File: config.mk
export PLATFORM = asap7
export DESIGN_NAME = nr4sdp_serial_mult
export DESIGN_NICKNAME = d
export VERILOG_FILES = /design/src/rtl/nr4sdp_serial_mult.sv
export SDC_FILE = /design/constraint.sdc
export NUM_CORES = 1
export LEC_CHECK = 0
export BUFFER_PORTS_ARGS = -buffer_cell BUFx3_ASAP7_75t_R
export CORE_MARGIN = 2
export CORE_UTILIZATION = 60
export CORNER = BC
export CTS_CLUSTER_SIZE = 10
export DETAILED_ROUTE_END_ITERATION = 8
export GPL_TIMING_DRIVEN = 0
export PLACE_DENSITY = 0.8
export RECOVER_POWER = 50
export SLEW_MARGIN = 10
export SYNTH_ARGS = -nofsm -noshare
export SYNTH_HDL_FRONTEND = slang
export SYNTH_SLANG_ARGS = --single-unit
File: constraint.sdc
# times in ps, capacitances in fF
create_clock -name clk -period 855 [get_ports clk]
set_clock_uncertainty 5 [all_clocks]
set_input_delay 0 -clock clk [delete_from_list [all_inputs] [get_ports clk]]
set_output_delay 0 -clock clk [all_outputs]
set_load 10 [all_outputs]
File: src/rtl/nr4sdp_serial_mult.sv
// Iterative 16x16 signed multiplier consuming NR4SD+ digits (7) plus one MB top digit.
// Optional zero-digit early exit: define NR4SDP_SERIAL_MULT_ZERO_SKIP_EN.
module nr4sdp_serial_mult (
    input  logic        clk,
    input  logic        rst,
    input  logic        start,
    input  logic [6:0]  nm,
    input  logic [6:0]  np,
    input  logic        sign,
    input  logic        one,
    input  logic        two,
    input  logic [15:0] b,
    output logic        ready,
    output logic        done,
    output logic [31:0] p
);

    // state | meaning
    // IDLE  | ready=1, waiting for start; operands latched on accept
    // RUN   | one radix-4 partial product per cycle, digit index k
    // DONE  | p/done loaded on entry; returns to IDLE next cycle
    typedef enum logic [1:0] {IDLE, RUN, DONE} state_t;

    state_t       state;
    logic [6:0]   nm_r, np_r;
    logic         sign_r, one_r, two_r;
    logic [15:0]  b_r;
    logic [31:0]  acc;
    logic [2:0]   k;

    logic               neg, mag1, mag2, last;
    logic signed [17:0] b_ext, mag, pp;
    logic signed [31:0] pp_ext, pp_sh;
    logic [31:0]        acc_nxt;

    assign b_ext = {{2{b_r[15]}}, b_r};

    // Digit decode: (np,nm) 00->0, 01->-1, 11->+1, 10->+2. one&two is treated as magnitude 1.
    always_comb begin
        neg  = 1'b0;
        mag1 = 1'b0;
        mag2 = 1'b0;
        if (k == 3'd7) begin
            neg  = sign_r;
            mag1 = one_r;
            mag2 = two_r & ~one_r;
        end else begin
            neg  = nm_r[k] & ~np_r[k];
            mag1 = nm_r[k];
            mag2 = np_r[k] & ~nm_r[k];
        end
    end

    always_comb begin
        mag = 18'sd0;
        if (mag1)
            mag = b_ext;
        else if (mag2)
            mag = b_ext <<< 1;
        pp = neg ? -mag : mag;
    end

    assign pp_ext  = {{14{pp[17]}}, pp};
    assign pp_sh   = pp_ext <<< {k, 1'b0};
    assign acc_nxt = acc + $unsigned(pp_sh);

`ifdef NR4SDP_SERIAL_MULT_ZERO_SKIP_EN
    logic [7:0] nz, upper;
    assign nz    = {one_r | two_r, nm_r | np_r};
    assign upper = nz >> k;
    assign last  = (k == 3'd7) || (upper[7:1] == 7'd0);
`else
    assign last  = (k == 3'd7);
`endif

    always_ff @(posedge clk) begin
        if (rst) begin
            state  <= IDLE;
            ready  <= 1'b1;
            done   <= 1'b0;
            p      <= 32'd0;
            acc    <= 32'd0;
            k      <= 3'd0;
            nm_r   <= 7'd0;
            np_r   <= 7'd0;
            sign_r <= 1'b0;
            one_r  <= 1'b0;
            two_r  <= 1'b0;
            b_r    <= 16'd0;
        end else begin
            case (state)
                IDLE: begin
                    done <= 1'b0;
                    if (start) begin
                        nm_r   <= nm;
                        np_r   <= np;
                        sign_r <= sign;
                        one_r  <= one;
                        two_r  <= two;
                        b_r    <= b;
                        acc    <= 32'd0;
                        k      <= 3'd0;
                        ready  <= 1'b0;
                        state  <= RUN;
                    end
                end
                RUN: begin
                    acc <= acc_nxt;
                    if (last) begin
                        p     <= acc_nxt;
                        done  <= 1'b1;
                        state <= DONE;
                    end else begin
                        k <= k + 3'd1;
                    end
                end
                DONE: begin
                    done  <= 1'b0;
                    ready <= 1'b1;
                    state <= IDLE;
                end
                default: begin
                    done  <= 1'b0;
                    ready <= 1'b1;
                    state <= IDLE;
                end
            endcase
        end
    end

endmodule

==> results_dict.tcl, run 1 <==
set metrics [dict create \
    status "completed" \
    vias_per_cell 8.60 \
    place_inst 1500 \
    nets 1552 \
    grt_pass1_vias 12462 \
    fin_crit_sh 0.766 \
    layout_commonest_cell "BUFx2" \
    power.density_mw_per_mm2 4310 \
    ys_ff_latch 104 \
    rsz0062_at_grt "no" \
    critPathMaxFanout 10 \
    wl_um 4410 \
    fp.dieW_um 20.3 \
    crit_arrival_ps 694 \
    fmax_mhz 1530 \
    fill_cells 1391 \
    n_antenna_cell 0 \
    drc 0 \
    synth-xor-area-share 0.0527 \
    tightest_slew_ps 79.4 \
    end_kind "flip-flop" \
    cts_setup_buffers 0 \
    synthCells 1314 \
    synth_comb_area_leader "compound AO/OA/AOI/OAI gates" \
    min_path_type "primary input to flip-flop" \
    overflow 0 \
    cts-root-buf "BUFx4" \
    rows 59 \
    finalSetupViolCount 0 \
    hold_violations 0 \
    dp_hpwl_um 3420 \
    synthArstFlopShare 0 \
    clk_pin_slew_ps 26 \
    ios 70 \
    initial_core_util 0.615 \
    core-area_um2 258 \
    seq_area_frac_synth 0.191 \
    dieArea_um2 411 \
    yosysWarningCount 1 \
    post_synth.cell_area_avg_um2 0.121 \
    numPortBuffers 68 \
    drive_gt1_frac 0.464 \
    syn_to_final_growth_pct 12.3 \
    finalNonFillerCells 1637 \
    place.gp.congestion 0.659 \
    whs_ps 3.16 \
    grt_first_pass_wirelength_um 6640 \
    ys_types 49 \
    maxCapViolCount 0 \
    numCtsBuffers 9 \
    cts.sinks 104 \
    drtIter0Drc 384 \
    tritoncts "done" \
    cp_slowest_cell "OR3x1" \
    grt_max_degree 20 \
    post-route-min-period_ps 655 \
    cpPeakStageDelay_ps 42 \
    synth-simple-area-share 0.298 \
    p_leak_uw 0.126 \
    ant_nets 0 \
    cts_max_level 3 \
    setup_tns_ps 0 \
    path_delay_family "simple AND/OR/NAND/NOR gates" \
    start_kind "flip-flop" \
    crit_type "flip-flop to flip-flop" \
    synth_top_flop_cell "DFFHQNx1" \
    vias 14077 \
    drv_slew 0 \
    mostFrequentLayoutCells "BUFx2, INVx1, DFFHQNx1" \
    ir_drop_uv 2500 \
    synth_compound_area_frac 0.373 \
    syn-cell-area_um2 159 \
    wl_per_cell_um 2.69 \
    grt_use_total 0.125 \
    crit_required_ps 894 \
    syn-num-nets 1352 \
    die_height_um 20.3 \
    clk_latency_ps 54 \
    maxSlewHeadroom 0.752 \
    crit_buf_inv 6 \
    synthAdderAreaFrac 0.0125 \
    drtPass1Iterations 4 \
    cts_buffer_depth 2 \
]
[timing repair]
action | CTS | global route
endpoints found under the hold margin | 51 | 0
hold buffers | 121 | 0
gates resized for setup | 0 | 0
[area by class of cell]
class | count | area [um2] | area share
inverters | 106 | 4.65 | 0.0261
well taps | 118 | 3.44 | 0.0193
multi-input cells | 1018 | 117 | 0.655
clock inverters | 6 | 0.904 | 0.00507
plain buffers | 86 | 6.85 | 0.0385
clock buffers | 10 | 0.991 | 0.00556
flip-flops and latches | 104 | 30.3 | 0.170
repair buffers | 189 | 14.3 | 0.0801
[worst min-delay path: stages]
cell and delay [ps]:
BUFx2 10, BUFx3 11, BUFx2 12, INVx1 6
OA21x2 16, OR3x1 19
[kinds of logic (layout without fill, tap and decap cells)]
group / Yosys count / after routing
AOI/OAI and AO/OA: 455 / 455
xor gates and xnor gates: 52 / 52
adders and majority gates: 14 / 14
buffers and inverters: 192 / 397
DFF: 104 / 104
and+or+nand+nor: 497 / 497
[state kept, by name, summed over array words and instances, names as in the netlist, 2 cells and up]
signal,flops
nm_r,7
b_r,16
p,32
state,2
np_r,7
acc,32
k,3
[through the flow]
| step | util | total power [uW] | setup slack [ps] | cell area (um2) |
|---|---|---|---|---|
| 6_report | 0.690 | 768 | 200 | 178 |
| 2_1_floorplan | - | 592 | 267 | 159 |
| 3_3_place_gp | 0.651 | 642 | 218 | 168 |
| 4_1_cts | 0.693 | 761 | 217 | 179 |
| 5_1_grt | 0.690 | 785 | 189 | 178 |
| 3_5_place_dp | 0.651 | 646 | 218 | 168 |
[per-layer routing]
layer  routed length, um  track usage  vias up  share of wire
M1                     -            -     5268              -
M2                  1430        0.264     7608           0.32
M3                  2310        0.278     1073           0.53
M4                   523       0.0263      126           0.12
M5                   138       0.0301        2          0.031
M6                     1            0        0        0.00023
M7                     0            0        -              0
[synth_stat cells, types with 12 or more instances]
| cell | instances | area share |
|---|---|---|
| INVx1 | 105 | 0.029 |
| DFFHQNx1 | 104 | 0.19 |
| NAND2x1 | 94 | 0.052 |
| OA21x2 | 80 | 0.051 |
| OA211x2 | 75 | 0.055 |
| AO21x1 | 74 | 0.041 |
| AND2x2 | 72 | 0.040 |
| BUFx2 | 66 | 0.030 |
| AND3x1 | 62 | 0.034 |
| OR3x1 | 54 | 0.030 |
| OR2x2 | 48 | 0.026 |
| AND4x1 | 42 | 0.027 |
| XNOR2x2 | 42 | 0.042 |
| NOR2x1 | 40 | 0.022 |
| OR4x1 | 35 | 0.023 |
| OAI21x1 | 33 | 0.024 |
| AOI21x1 | 27 | 0.020 |
| OA31x2 | 25 | 0.034 |
| OAI22x1 | 25 | 0.023 |
| NOR3x1 | 18 | 0.018 |
| AOI211x1 | 16 | 0.018 |
| AO211x2 | 15 | 0.022 |
| AND5x1 | 14 | 0.010 |
| AO32x1 | 14 | 0.010 |
| AO221x1 | 13 | 0.012 |
| BUFx3 | 13 | 0.0072 |
| MAJx2 | 12 | 0.0099 |
| OA22x2 | 12 | 0.011 |
[power breakdown]
| group | total (uW) | internal (uW) | switching, uW |
|---|---|---|---|
| logic | 447 | 197 | 249 |
| registers | 212 | 200 | 12.5 |
| clock network | 109 | 34.5 | 74.8 |
[worst paths after layout]
path	end	depth (start not counted)	slack, ps	start
max	acc[30]	26	200	k[0]
max reg2reg	acc[30]	26	200	k[0]
min	ready	6	3	start
min reg2reg	acc[5]	1	31	acc[5]
(Power assumes the default switching activity.)
==> run 2: changes to the inputs <==
==> constraint.sdc (replaced) <==
# times in ps, capacitances in fF
create_clock -name clk -period 620 [get_ports clk]
set_clock_uncertainty 5 [all_clocks]
set_input_delay 0 -clock clk [delete_from_list [all_inputs] [get_ports clk]]
set_output_delay 0 -clock clk [all_outputs]
set_load 10 [all_outputs]
==> results_dict.tcl, run 2 (synthesized netlist as in run 1, its figures left out) <==
set metrics [dict create \
    fin_crit_sh 0.982 \
    nets 1554 \
    cts-root-buf "BUFx4" \
    setup_tns_ps 0 \
    initial_core_util 0.615 \
    maxSlewHeadroom 0.752 \
    tightest_slew_ps 79.3 \
    top_regs "acc: 32 flops, p: 32 flops, b_r: 16 flops" \
    cts_buffer_depth 2 \
    cp_slowest_cell "DFFHQNx2" \
    min_path_type "primary input to flip-flop" \
    tritoncts "done" \
    design_area_um2 179 \
    core-area_um2 258 \
    drc 0 \
    placed_area_um2 168 \
    fmax_mhz 1640 \
    numCtsBuffers 9 \
    drive_gt1_frac 0.466 \
    crit_type "flip-flop to flip-flop" \
    end_kind "flip-flop" \
    cts_max_level 3 \
    rows 59 \
    grt_max_degree 20 \
    mostFrequentLayoutCells "BUFx2, INVx1, DFFHQNx1" \
    post-route-min-period_ps 609 \
    die_height_um 20.3 \
    place.gp.congestion 0.659 \
    clk_latency_ps 55 \
    wl_um 4410 \
    grt_pass1_vias 12471 \
    rsz0062_at_grt "no" \
    ant_nets 0 \
    syn_to_final_growth_pct 12.5 \
    vias_per_cell 8.60 \
    maxCapViolCount 0 \
    clk_pin_slew_ps 25 \
    wl_per_cell_um 2.69 \
    power.density_mw_per_mm2 5940 \
    layout_commonest_cell "BUFx2" \
    critPathMaxFanout 10 \
    dp_hpwl_um 3420 \
    finalNonFillerCells 1639 \
    drtPass1Iterations 4 \
    place_inst 1500 \
    utilization 0.692 \
    drtIter0Drc 364 \
    dieArea_um2 411 \
    cpPeakStageDelay_ps 55 \
    drv_slew 0 \
    crit_arrival_ps 655 \
    vias 14094 \
    numPortBuffers 68 \
    reg2reg_depth 25 \
    grt_first_pass_wirelength_um 6650 \
    hold_violations 0 \
    status "completed" \
    worstHoldPathCells 6 \
    grt_use_total 0.125 \
    ios 70 \
    crit_required_ps 667 \
    p_leak_uw 0.127 \
    cts.sinks 104 \
    overflow 0 \
    ir_drop_uv 3440 \
    fp.dieW_um 20.3 \
    n_antenna_cell 0 \
    finalSetupViolCount 0 \
    start_kind "flip-flop" \
]
-- run 2: critical path: cells and delay by family, from the launching register on --
family / cells / cell delay [ps]
AOI/OAI and AO/OA: 9 / 217
and+or+nand+nor: 10 / 205
DFF: 1 / 55
adders and majority gates: 1 / 20
buffers and inverters: 5 / 93
-- run 2: timing repair --
action	4_1_cts	5_1_grt
endpoints found under the hold margin	51	0
setup endpoints to repair	8	10
pin swaps	2	0
hold buffers	121	0
resized for setup	0	4
setup buffers	2	1
-- run 2: layout make-up --
cell class | count | area (um2)
multi-input combinational | 1018 | 117
fill | 1384 | 79.5
sequential | 104 | 30.3
timing repair buffer | 192 | 14.5
buffer | 85 | 6.87
inverter | 106 | 4.67
tap | 118 | 3.44
clock buffer | 10 | 0.991
clock inverter | 6 | 0.904
-- run 2: path summary, 6_finish.rpt --
check	start	endpoint	slack, ps
hold / removal	start	ready	4
setup reg to reg	k[1]	acc[30]	11
setup / recovery	k[1]	acc[30]	11
hold reg to reg	acc[5]	acc[5]	31
-- run 2: through the flow --
step                setup slack (ps)  power [uW]  hold slack [ps]
detailed placement             -17.3         891             16.7
global route                    2.63        1080             2.08
global placement               -17.0         886             16.5
CTS                             8.81        1050             2.17
finish                          11.2        1060             3.84
floorplan                       32.4         816             6.08
-- run 2: report_power, final --
part | leakage (uW) | internal, uW | switching [uW] | total [uW]
Combinational | 0.108 | 273 | 344 | 616
Clock | 0.00136 | 47.5 | 104 | 151
Sequential | 0.0170 | 276 | 17.3 | 293
-- run 2: routing by layer --
metal	wire [um]	vias up	track usage	share of wire
M5	139	4	0.0301	0.032
M2	1440	7580	0.264	0.33
M3	2310	1107	0.279	0.52
M7	1	-	0	0.00023
M1	-	5272	-	-
M6	2	2	0	0.00045
M4	511	129	0.0263	0.12
==> run 3: changes to the inputs <==
--- a/config.mk
+++ b/config.mk
@@ -7,12 +7,12 @@
 export LEC_CHECK = 0
 export BUFFER_PORTS_ARGS = -buffer_cell BUFx3_ASAP7_75t_R
 export CORE_MARGIN = 2
-export CORE_UTILIZATION = 60
+export CORE_UTILIZATION = 43
 export CORNER = BC
 export CTS_CLUSTER_SIZE = 10
 export DETAILED_ROUTE_END_ITERATION = 8
 export GPL_TIMING_DRIVEN = 0
-export PLACE_DENSITY = 0.8
+export PLACE_DENSITY = 0.61
 export RECOVER_POWER = 50
 export SLEW_MARGIN = 10
 export SYNTH_ARGS = -nofsm -noshare
==> results_dict.tcl, run 3 (synthesized netlist as in run 1, its figures left out) <==
set metrics [dict create \
    status "completed" \
    utilization 0.504 \
    core-area_um2 361 \
    maxSlewHeadroom 0.747 \
    hold_violations 0 \
    clk_pin_slew_ps 26 \
    wl_per_cell_um 2.79 \
    numCtsBuffers 9 \
    ant_nets 0 \
    ios 70 \
    grt_first_pass_wirelength_um 6940 \
    post-route-min-period_ps 606 \
    cts-root-buf "BUFx4" \
    place.gp.congestion 0.633 \
    rows 70 \
    mostFrequentLayoutCells "BUFx2, INVx1, DFFHQNx1" \
    n_antenna_cell 0 \
    end_kind "flip-flop" \
    grtUsagem2 0.224 \
    cpPeakStageDelay_ps 38 \
    p_leak_uw 0.130 \
    drtIter0Drc 325 \
    vias 13850 \
    rsz0062_at_grt "no" \
    numPortBuffers 68 \
    power.density_mw_per_mm2 6080 \
    drive_gt1_frac 0.473 \
    ir_drop_uv 1800 \
    dieArea_um2 539 \
    nets 1571 \
    m4_usage 0.0228 \
    crit_buf_inv 5 \
    fp.dieW_um 23.2 \
    top_regs "acc: 32 flops, p: 32 flops, b_r: 16 flops" \
    path_delay_family "compound AO/OA/AOI/OAI gates" \
    syn_to_final_growth_pct 14.7 \
    grtUsagem3 0.226 \
    crit_required_ps 663 \
    min_path_type "primary input to flip-flop" \
    wl_um 4680 \
    fin_crit_sh 0.977 \
    multiInputGateArea_um2 117 \
    crit_arrival_ps 649 \
    finalSetupViolCount 0 \
    tightest_slew_ps 81.0 \
    tritoncts "done" \
    grt_busiest_layer "M3" \
    dp_hpwl_um 3730 \
    drc 0 \
    initial_core_util 0.439 \
    drtPass1Iterations 6 \
    clk_latency_ps 57 \
    setup_tns_ps 0 \
    die_height_um 23.2 \
    grt_pass1_vias 12213 \
    cts_buffer_depth 2 \
    drv_slew 0 \
    overflow 0 \
    cts_max_level 3 \
    cts.sinks 104 \
    maxCapViolCount 0 \
    fill_cells 1918 \
    vias_per_cell 8.25 \
    grt_max_degree 20 \
    cp_slowest_cell "DFFHQNx1" \
    fmax_mhz 1650 \
    start_kind "flip-flop" \
    grt_use_total 0.102 \
    ff_latch_area_um2 30.3 \
    layout_commonest_cell "BUFx2" \
    crit_type "flip-flop to flip-flop" \
    critPathMaxFanout 10 \
]
[run 3: cell types whose count changed in the layout (fill, tap and decap cells not counted), moves of 2 or more]
| cell | previous run | this run |
|---|---|---|
| BUFx24 | 0 | 2 |
| BUFx3 | 50 | 62 |
| BUFx6f | 6 | 10 |
| INVx6 | 2 | 0 |
[run 3: metrics by stage]
step,power [uW],instances,hold slack [ps],area [um2],setup WS [ps]
2_1_floorplan,816,1314,6.08,159,32.4
3_3_place_gp,895,1522,16.7,169,-24.3
3_5_place_dp,898,1522,16.7,169,-25.2
4_1_cts,1100,1661,1.31,181,5.03
5_1_grt,1140,1678,1.38,182,2.69
6_report,1110,1678,3.35,182,14.3
[run 3: final cells by class]
class | instances | share of cell area
Inverter | 106 | 0.0256
Sequential cell | 104 | 0.167
Timing Repair Buffer | 209 | 0.0883
Clock inverter | 5 | 0.00641
Clock buffer | 11 | 0.00985
Tap cell | 140 | 0.0224
Multi-Input combinational cell | 1018 | 0.642
Buffer | 85 | 0.0387
[run 3: path summary, 6_finish.rpt]
check / start / endpoint / slack (ps) / depth (start not counted)
hold reg to reg: acc[5] / acc[5] / 31 / 1
setup / recovery: k[2] / p[22] / 14 / 25
setup reg to reg: k[2] / p[22] / 14 / 25
hold / removal: b[14] / b_r[14] / 3 / 6
[run 3: repair_timing]
item | CTS | global route
gates resized for setup | 3 | 8
endpoints found under the hold margin | 51 | 0
endpoints found under the setup margin | 14 | 11
pin swaps | 2 | 10
gates cloned | 0 | 1
hold buffers | 122 | 0
setup buffers | 2 | 16
[run 3: worst register-to-register path: stages (launching register included)]
cell,delay [ps]
DFFHQNx1,38
BUFx2,25
INVx1,16
OA31x2,23
AO222x2,31
BUFx6f,16
AO21x1,22
BUFx6f,17
OA211x2,29
OR3x1,23
BUFx6f,14
OR2x2,19
FAx1,36
AND3x1,26
AND4x1,23
OR4x1,13
OA31x2,24
OA211x2,22
AO221x1,25
OA221x2,21
OA21x2,21
AOI211x1,20
OA21x2,25
OA21x2,21
XNOR2x2,23
OA211x2,19
[run 3: metal layers]
metal	vias to the layer above	share of wire	routed length, um
M7	-	0	0
M5	2	0.019	87
M3	797	0.52	2420
M1	5306	-	-
M2	7663	0.37	1750
M6	0	0.00043	2
M4	82	0.087	409
[run 3: power by group]
part	internal [uW]	switching, uW	total [uW]
Sequential	276	17.3	293
Clock	85.9	104	190
Combinational	277	346	623
